File: src/rtl/ygb_metric_select.sv
// ---------------------------------------------------------------------------
// ygb_metric_select
//
// Downstream stage of the Y.G.B real-part correlator in the SOML decoder.
// Sums ACC_LEN signed Q8.8 real-part samples into one candidate metric,
// tracks the largest metric over NUM_CAND candidates and reports the winner
// once per frame.
//
// Ports:
//   clk          system clock, rising edge
//   rst          asynchronous, active-low reset
//   start        one-cycle pulse that begins (or restarts) a frame
//   in_valid     in_data carries a valid sample this cycle
//   in_data      signed Q8.8 sample from the correlator
//   busy         frame in progress (ACCUM or CMP)
//   done         one-cycle pulse, frame result valid on best_* / sat_flag
//   best_idx     0-based index of the maximum-metric candidate
//   best_metric  winning metric, saturated to DATA_W
//   sat_flag     some metric of the frame fell outside the DATA_W range
// ---------------------------------------------------------------------------
module ygb_metric_select #(
   parameter int DATA_W   = 16,
   parameter int FRAC_W   = 8,
   parameter int ACC_LEN  = 2,
   parameter int NUM_CAND = 4,
   parameter int IDX_W    = 2
) (
   input  logic              clk,
   input  logic              rst,
   input  logic              start,
   input  logic              in_valid,
   input  logic [DATA_W-1:0] in_data,
   output logic              busy,
   output logic              done,
   output logic [IDX_W-1:0]  best_idx,
   output logic [DATA_W-1:0] best_metric,
   output logic              sat_flag
);

   // Four guard bits: a sum of up to 16 DATA_W samples can never wrap.
   localparam int ACC_W  = DATA_W + 4;
   localparam int SAMP_W = 5;
   localparam int CAND_W = 9;

   localparam logic signed [ACC_W-1:0] MAX_V = {5'b00000, {(DATA_W-1){1'b1}}};
   localparam logic signed [ACC_W-1:0] MIN_V = {5'b11111, {(DATA_W-1){1'b0}}};

   localparam logic [SAMP_W-1:0] LAST_SAMP = SAMP_W'(ACC_LEN - 1);
   localparam logic [CAND_W-1:0] LAST_CAND = CAND_W'(NUM_CAND - 1);

   // Catch illegal parameter sets at elaboration.
   if (FRAC_W < 0 || FRAC_W >= DATA_W || ACC_LEN < 1 || ACC_LEN > 16 ||
       NUM_CAND < 2 || NUM_CAND > 256 || (2**IDX_W) < NUM_CAND) begin : g_bad_param
      $error("ygb_metric_select: illegal parameter combination");
   end

   typedef enum logic [1:0] {
      S_IDLE  = 2'd0,
      S_ACCUM = 2'd1,
      S_CMP   = 2'd2,
      S_DONE  = 2'd3
   } state_t;

   state_t state, state_nxt;

   logic signed [ACC_W-1:0]  acc_p0;
   logic [SAMP_W-1:0]        samp_cnt;
   logic [CAND_W-1:0]        cand_cnt;
   logic signed [ACC_W-1:0]  metric_p1;
   logic signed [ACC_W-1:0]  max_metric_p2;
   logic [IDX_W-1:0]         max_idx_p2;

   logic signed [ACC_W-1:0]  in_ext;
   logic signed [ACC_W-1:0]  sample_sum;
   logic                     last_samp;
   logic                     last_cand;
   logic                     take_max;
   logic signed [ACC_W-1:0]  new_max;
   logic [IDX_W-1:0]         new_idx;

   // Clamp a full-width metric into the DATA_W output range.
   function automatic logic signed [DATA_W-1:0] sat_data(input logic signed [ACC_W-1:0] v);
      if (v > MAX_V) begin
         return MAX_V[DATA_W-1:0];
      end else if (v < MIN_V) begin
         return MIN_V[DATA_W-1:0];
      end else begin
         return v[DATA_W-1:0];
      end
   endfunction

   function automatic logic out_of_range(input logic signed [ACC_W-1:0] v);
      return (v > MAX_V) || (v < MIN_V);
   endfunction

   assign in_ext     = {{4{in_data[DATA_W-1]}}, in_data};
   assign sample_sum = acc_p0 + in_ext;
   assign last_samp  = (samp_cnt == LAST_SAMP);
   assign last_cand  = (cand_cnt == LAST_CAND);

   // Candidate 0 always seeds the running max; later ones must be strictly
   // greater, so ties keep the lower index.
   assign take_max = (cand_cnt == '0) || (metric_p1 > max_metric_p2);
   assign new_max  = take_max ? metric_p1 : max_metric_p2;
   assign new_idx  = take_max ? IDX_W'(cand_cnt) : max_idx_p2;

   always_ff @(posedge clk or negedge rst) begin
      if (!rst) begin
         state <= S_IDLE;
      end else begin
         state <= state_nxt;
      end
   end

   always_comb begin
      state_nxt = state;
      busy      = 1'b0;
      done      = 1'b0;
      case (state)
         S_IDLE: begin
            if (start) state_nxt = S_ACCUM;
         end
         S_ACCUM: begin
            busy = 1'b1;
            if (start) begin
               state_nxt = S_ACCUM;
            end else if (in_valid && last_samp) begin
               state_nxt = S_CMP;
            end
         end
         S_CMP: begin
            busy = 1'b1;
            if (start) begin
               state_nxt = S_ACCUM;
            end else if (last_cand) begin
               state_nxt = S_DONE;
            end else begin
               state_nxt = S_ACCUM;
            end
         end
         S_DONE: begin
            done      = 1'b1;
            state_nxt = start ? S_ACCUM : S_IDLE;
         end
         default: state_nxt = S_IDLE;
      endcase
   end

   always_ff @(posedge clk or negedge rst) begin
      if (!rst) begin
         acc_p0        <= '0;
         samp_cnt      <= '0;
         cand_cnt      <= '0;
         metric_p1     <= '0;
         max_metric_p2 <= '0;
         max_idx_p2    <= '0;
         best_idx      <= '0;
         best_metric   <= '0;
         sat_flag      <= 1'b0;
      end else if (start) begin
         // New frame from any state; best_* keep the last completed frame.
         acc_p0        <= '0;
         samp_cnt      <= '0;
         cand_cnt      <= '0;
         max_metric_p2 <= '0;
         max_idx_p2    <= '0;
         sat_flag      <= 1'b0;
      end else begin
         case (state)
            // stage p0 -> p1: accumulate, latch completed sum as metric
            S_ACCUM: begin
               if (in_valid) begin
                  acc_p0 <= sample_sum;
                  if (last_samp) begin
                     metric_p1 <= sample_sum;
                     samp_cnt  <= '0;
                  end else begin
                     samp_cnt <= samp_cnt + 1'b1;
                  end
               end
            end
            // stage p1 -> p2: running max, overflow detect, frame result
            S_CMP: begin
               max_metric_p2 <= new_max;
               max_idx_p2    <= new_idx;
               if (out_of_range(metric_p1)) sat_flag <= 1'b1;
               acc_p0   <= '0;
               cand_cnt <= cand_cnt + 1'b1;
               if (last_cand) begin
                  best_idx    <= new_idx;
                  best_metric <= sat_data(new_max);
               end
            end
            default: begin
            end
         endcase
      end
   end

endmodule
File: config.mk
export PLATFORM = ihp-sg13g2
export DESIGN_NAME = ygb_metric_select
export DESIGN_NICKNAME = d
export VERILOG_FILES = /design/src/rtl/ygb_metric_select.sv
export SDC_FILE = /design/constraint.sdc
export NUM_CORES = 1
export LEC_CHECK = 0
export ABC_AREA = 1
export BUFFER_PORTS_ARGS = -buffer_cell sg13g2_buf_2
export CORE_ASPECT_RATIO = 0.6
export CORE_UTILIZATION = 41
export DETAILED_ROUTE_END_ITERATION = 8
export SKIP_LAST_GASP = 1
export SYNTH_ARGS = -nofsm -noshare
export SYNTH_HDL_FRONTEND = slang
export SYNTH_SLANG_ARGS = --single-unit
File: constraint.sdc
create_clock -name clk -period 2.75 [get_ports clk]
set_clock_uncertainty 0.2 [all_clocks]
set_input_delay 0.6875 -clock clk [delete_from_list [all_inputs] [get_ports clk]]
set_output_delay 0.6875 -clock clk [all_outputs]
set_load 0.02 [all_outputs]
==> results of run 1 <==
[what timing repair did]
action	in CTS	in global routing
setup buffers	0	9
resized for setup	0	4
endpoints found under the setup margin	0	15
[per-layer routing]
layer	part of all wire (%)	vias up	wire length, um
Metal4	1.4	3	249
Metal2	51	2079	8990
Metal1	-	2539	-
Metal3	48	68	8420
Metal5	0.22	-	39
[worst paths after layout]
path / to / startpoint / slack, ps
min reg2reg: cand_cnt[2] / cand_cnt[2] / 90
max: best_metric[7] / metric_p1[5] / 300
max in group asynchronous: max_metric_p2[8] / rst / 1400
min: cand_cnt[2] / cand_cnt[2] / 90
max reg2reg: best_metric[7] / metric_p1[5] / 300
min in group asynchronous: cand_cnt[6] / rst / 610
[power breakdown]
part	switching [mW]	internal, mW
logic	0.620	0.387
registers	0.125	2.21
clock network	0.446	0.887
total	1.19	3.48
[flip-flops by register name, indices dropped and copies added, names as in the netlist]
| register | count |
|---|---|
| acc_p0 | 20 |
| max_metric_p2 | 20 |
| metric_p1 | 20 |
| best_metric | 16 |
| cand_cnt | 9 |
| samp_cnt | 5 |
| best_idx | 2 |
| max_idx_p2 | 2 |
| state | 2 |
| sat_flag | 1 |
[worst register-to-register path, stage by stage (launching register included)]
cell	delay, ps
dfrbpq_1	220
inv_1	50
a22oi_1	90
nand3_1	160
nor3_2	120
nor2_1	50
o21ai_1	100
nand2_1	70
nand2_1	50
a22oi_1	70
o21ai_1	120
nand2_2	90
nand2_2	60
buf_2	130
buf_2	140
buf_1	150
buf_2	150
nand2_1	70
o21ai_1	70
nand2_1	100
a21oi_2	70
[cell usage in the layout (no fill, tap or decap), drive strengths merged, types with 10 or more instances in the layout]
cell type,count
nand2,188
inv,115
nor2,61
buf,116
nand3,20
a21oi,36
a22oi,10
dfrbpq,97
nor3,22
xor2,18
o21ai,91
xnor2,10
[cell type report]
class	count	share of cell area, %
Clock buffer	17	6.60
Timing Repair Buffer	99	7.32
Sequential cell	97	41.9
Inverter	100	4.88
Multi-Input combinational cell	492	38.6
Clock inverter	15	0.720
[stage by stage]
stage	worst slack, ps	cell area [um2]	power, mW	hold slack [ps]	util (%)
after floorplan	352	9900	3.09	64.4	-
after global placement	67.9	10400	3.31	81.8	44.5
after detailed placement	17.6	10400	3.34	84.1	44.5
after CTS	115	11300	4.69	96.2	48.0
after global routing	10.4	11300	4.93	121	48.4
final	304	11300	4.67	92.3	48.4
[cell families after synthesis]
| family | synth area share (%) |
|---|---|
| AO/OA/AOI/OAI | 13.3 |
| XOR/XNOR | 4.11 |
| multiplexers | 0.917 |
| buffers and inverters | 7.79 |
| AND/OR/NAND/NOR | 25.8 |
| flip-flops | 48.0 |
==> metrics.cfg, run 1 <==
[worst_setup_path]
critPathSlowestCell = dfrbpq_1
critPathLaunchType = flip-flop
end_kind = flip-flop
critPathTopFamily = simple AND/OR/NAND/NOR gates
arrival_ps = 2420
crit_cells = 20
cp_common_cell = nand2_1
crit_type = flip-flop to flip-flop
crit_required_ps = 2730
crit_path_max_fanout = 8
r2r_cells = 20
path_cells = inv_1, a22oi_1, nand3_1, nor3_2, nor2_1, o21ai_1, nand2_1, nand2_1, a22oi_1, o21ai_1, nand2_2, nand2_2, buf_2, buf_2, buf_1, buf_2, nand2_1, o21ai_1, nand2_1, a21oi_2
slowest_delay_ps = 220
crit_buf_inv = 5

[sta]
max_slew_margin_pct = 87.9
post-route-min-period_ps = 2450
final_max_slew_viol_count = 0
finalCritPeriodShare_pct = 88.9
max_slew.worst_pin.slew_ps = 304
setup-violations-final = 0
setup_tns_ps = 0
drv_fanout = 1
rsz0062_at_grt = no
finalHoldViolCount = 0
fmax_mhz = 409

[yosys]
synth_cells = 710
synth.top_cell.area_share_pct = 48.0
netlist_top_cells_area = dfrbpq_1 (48%), nand2_1 (13%), o21ai_1 (8.3%), inv_1 (5.2%), nor2_1 (4.4%)
synth-seq-cells = 97
synthTopCellsByCount = nand2_1 (175), dfrbpq_1 (97), inv_1 (95), o21ai_1 (91), nor2_1 (60)
syn_area_um2 = 9900
yosysMostFrequentCell = nand2_1
ys.flop_type = dfrbpq_1
yosysWarningCount = 1
synth.distinct_cells = 27
synth.avg_cell_area_um2 = 13.9
synth-seq-area-share_pct = 48.0
synth_top_area_cell = dfrbpq_1
synth_nets = 730

[layout]
fin_cells = 820
fin_nets = 827
seqCellArea_um2 = 4750
nFillCells = 1416
multiInputGateArea_um2 = 4380
area_growth_syn_to_layout_pct = 14.6
antenna_cells = 0
post_route_cells_drive_above_1_share_pct = 12.1

[placed_design]
hpwl_mm = 14.1
dp.cells = 779
gp_congestion = 0.464
portBuffers = 40

[power]
max-vdd-ir-drop_mv = 9.72
power_leakage_nw = 813
power_density_nw_per_um2 = 412

[grt]
grt-busiest-layer = Metal2
grt_pass1_vias = 4938
use_metal4_pct = 0
grt_util_metal3_pct = 11.9
grt_start_max_net_pins = 17
grt_usage_pct = 6.73
grt.overflow.total = 0
grt_first_pass_wirelength_mm = 29.6
antenna_found_initial = 0
grt_use_metal2_pct = 15.4

[drt]
drc = 0
avgViaCountPerCell = 5.72
wl_per_cell_um = 21.6
drt_iter0_markers = 218
wirelength_mm = 17.7
ant_nets = 0
dr.pass1.iters = 4
vias = 4689

[floorplan]
nWellTaps = 0
core_area_um2 = 23500
ios = 41
std_cell_rows = 31
die_h_um = 155
fp.dieArea_um2 = 36600
start_util_pct = 42.2
die_w_um = 236

[clocking]
cts_sinks = 97
cts_buffer_depth = 2
hold_buffers = 0
cts_buffers = 17
htreeDepth = 4
cts_tree = done
clock_latency_ps = 300
clockRootBuffer = buf_8
clkSlewWorstSetupHoldPaths_ps = 30

[job]
max-cap-violations = 0

[status]
violations = fanout limit
status = finished, violations left

[min_path]
hold_depth = 2
hold_class = flip-flop to flip-flop

Power figures use the tool's default switching activity.
==> run 2, diff against run 1 <==
--- a/config.mk
+++ b/config.mk
@@ -8,8 +8,10 @@
 export ABC_AREA = 1
 export BUFFER_PORTS_ARGS = -buffer_cell sg13g2_buf_2
 export CORE_ASPECT_RATIO = 0.6
-export CORE_UTILIZATION = 41
+export CORE_UTILIZATION = 60
 export DETAILED_ROUTE_END_ITERATION = 8
+export MAX_ROUTING_LAYER = Metal4
+export PLACE_DENSITY = 0.82
 export SKIP_LAST_GASP = 1
 export SYNTH_ARGS = -nofsm -noshare
 export SYNTH_HDL_FRONTEND = slang
==> run 2 against run 1 <==
Net effect: the run still ends with fanout limit unresolved; die area down 26%; core utilization up 24 points; combinational power about the same; total power shrank 0.23%; routed wire length shrank 1.3%; setup slack got worse by 92 ps; via count rose by 1.4%; final area is 0.80% lower; first-iteration DRC count grew 13%; sequential share of layout area rose by 0.34 points; critical path type unchanged; critical endpoint is now best_metric[6]; highest routed layer is now Metal4.
==> metrics.cfg, run 2 (synthesized netlist as in run 1, its figures left out) <==
[floorplan]
fp.dieArea_um2 = 27000  ; -26%
ios = 41  ; unchanged
nWellTaps = 0  ; unchanged
start_util_pct = 63.4  ; +21 points
std_cell_rows = 25  ; -19%
die_h_um = 134  ; -13%
die_w_um = 201  ; -15%
core_area_um2 = 15600  ; -33%

[job]
max-cap-violations = 0  ; unchanged

[layout]
final_cell_mix = nand2_1 (175), inv_1 (110), dfrbpq_1 (97), o21ai_1 (91), nor2_1 (60)
seqCellArea_um2 = 4750  ; unchanged
final_core_util_pct = 72.1  ; +24 points
largestRegisters = acc_p0: 20 flops, max_metric_p2: 20 flops, metric_p1: 20 flops
post_route_cells_drive_above_1_share_pct = 12.6  ; +0.55 points
multiInputGateArea_um2 = 4380  ; unchanged
nFillCells = 738  ; -48%
area_growth_syn_to_layout_pct = 13.7
fin_nets = 815  ; -1.5%
antenna_cells = 0  ; unchanged
final_common_cell = nand2_1

[drt]
drt_iter0_markers = 247  ; +13%
wl_per_cell_um = 21.6  ; +0.20%
drc = 0  ; unchanged
wirelength_mm = 17.5  ; -1.3%
vias = 4756  ; +1.4%
dr.pass1.iters = 4  ; unchanged
avgViaCountPerCell = 5.89  ; +2.9%
ant_nets = 0  ; unchanged

[clocking]
cts_buffers = 17  ; unchanged
cts_sinks = 97  ; unchanged
clockRootBuffer = buf_8
cts_tree = done
clock_latency_ps = 290  ; about the same
cts_buffer_depth = 2  ; unchanged
clkSlewWorstSetupHoldPaths_ps = 30  ; about the same
htreeDepth = 4  ; unchanged

[sta]
finalCritPeriodShare_pct = 92.3  ; +3.3 points
fmax_mhz = 394  ; -3.6%
drv_fanout = 1  ; unchanged
finalHoldWorstSlack_ps = 97.5  ; +5.13 ps
final_max_slew_viol_count = 0  ; unchanged
max_slew_margin_pct = 86.7  ; -1.2 points
finalHoldViolCount = 0  ; unchanged
post-route-min-period_ps = 2540  ; +91.9 ps
setup-violations-final = 0  ; unchanged
layout_setup_ws_ps = 212  ; -91.9 ps
max_slew.worst_pin.slew_ps = 333  ; +29.6 ps

[placed_design]
hpwl_mm = 13.4  ; -5.0%
detailedPlace.worstSlack_ps = 14.8  ; -2.78 ps
gp_congestion = 0.578  ; +24%
portBuffers = 40  ; unchanged

[power]
p_sw_share_pct = 25.7  ; +0.25 points
combinationalPowerShare_pct = 21.5  ; about the same
power_frac_seq_pct = 50.1  ; +0.2 points
max-vdd-ir-drop_mv = 12.3  ; +26%
power_switching_mw = 1.20  ; +0.75%
p_int_mw = 3.46  ; -0.55%
power_leakage_nw = 337  ; -59%
p_total_mw = 4.66  ; -0.23%
clkPwrFrac_pct = 28.4  ; -0.2 points
power_density_nw_per_um2 = 414  ; +0.58%

[min_path]
hold_end = acc_p0[8]
hold_depth = 2  ; unchanged
hold_class = flip-flop to flip-flop
min_from = acc_p0[8]

[worst_setup_path]
arrival_ps = 2510  ; +90 ps
crit_required_ps = 2720  ; about the same
crit_path_max_fanout = 8  ; unchanged
crit_type = flip-flop to flip-flop
critPathLaunchType = flip-flop
slowest_delay_ps = 230  ; about the same
cp_common_cell = nand2_1
r2r_slack_ps = 210  ; -90 ps
reg2reg_from = metric_p1[10]
r2r_cells = 18  ; -10%
path_cells = nor2_1, nor3_1, nand4_1, buf_4, o21ai_1, nand2_1, nand2_1, a22oi_1, o21ai_1, nand2_2, nand2_2, buf_1, buf_1, buf_1, nand2_1, o21ai_1, nand2_1, a21oi_2
end_kind = flip-flop
r2r_end = best_metric[6]
critPathSlowestCell = dfrbpq_1

[grt]
grt_pass1_vias = 4883  ; -1.1%
grt.overflow.total = 0  ; unchanged
antenna_found_initial = 0  ; unchanged
grt_first_pass_wirelength_mm = 29.1  ; -1.6%
grt_start_max_net_pins = 17  ; unchanged
grt_usage_pct = 12.6  ; +5.8 points

[status]
violations = fanout limit
status = finished, violations left

==> run 2: stage by stage <==
step	TNS, ps	cell area, um2	cells
global route	-60.5	11300	808
finish	0	11300	808
detailed placement	0	10400	774
global placement	0	10400	774
floorplan	0	9900	710
CTS	0	11200	806
==> run 2: critical path: cells and delay by family (launching register included) <==
family                 cells  cell delay [ps]
and+or+nand+nor            9              840
DFF                        1              230
buffers and inverters      4              690
AOI/OAI and AO/OA          5              450
==> run 2: area by class of cell <==
type / count / share of cell area (%)
clock inverter: 15 / 0.725
inverter: 100 / 4.92
multi-input combinational: 492 / 38.9
sequential: 97 / 42.2
timing repair buffer: 87 / 6.58
clock buffer: 17 / 6.66
==> run 2: per-layer routing <==
layer	track usage (%)	wire length [um]	up-vias
Metal1	-	-	2514
Metal2	22.5	9050	2130
Metal3	14.5	7710	112
Metal4	0.184	712	0
Metal5	-	0	-
==> run 2: power groups by stage <==
stage / Clock [mW] / Combinational [mW] / Sequential [mW]
6_report: 1.32 / 1.00 / 2.34
4_1_cts: 1.34 / 0.977 / 2.34
3_3_place_gp: 0 / 0.919 / 2.35
5_1_grt: 1.39 / 1.12 / 2.36
3_5_place_dp: 0 / 0.959 / 2.35
2_1_floorplan: 0 / 0.782 / 2.31
==> run 2: worst max path at each step <==
| stage | start | endpoint | depth (start not counted) |
|---|---|---|---|
| final | metric_p1[10] | best_metric[6] | 18 |
| after global routing | metric_p1[10] | best_metric[2] | 21 |
| after CTS | metric_p1[10] | best_metric[6] | 20 |
| after detailed placement | in_data[0] | metric_p1[19] | 26 |
| after global placement | in_data[0] | acc_p0[19] | 26 |
| after floorplan | in_data[0] | metric_p1[19] | 25 |
==> run 2: timing repair <==
item,in CTS,in global routing
setup endpoints to repair,0,19
hold buffers,0,0
gates resized for setup,0,3
setup buffers,0,2
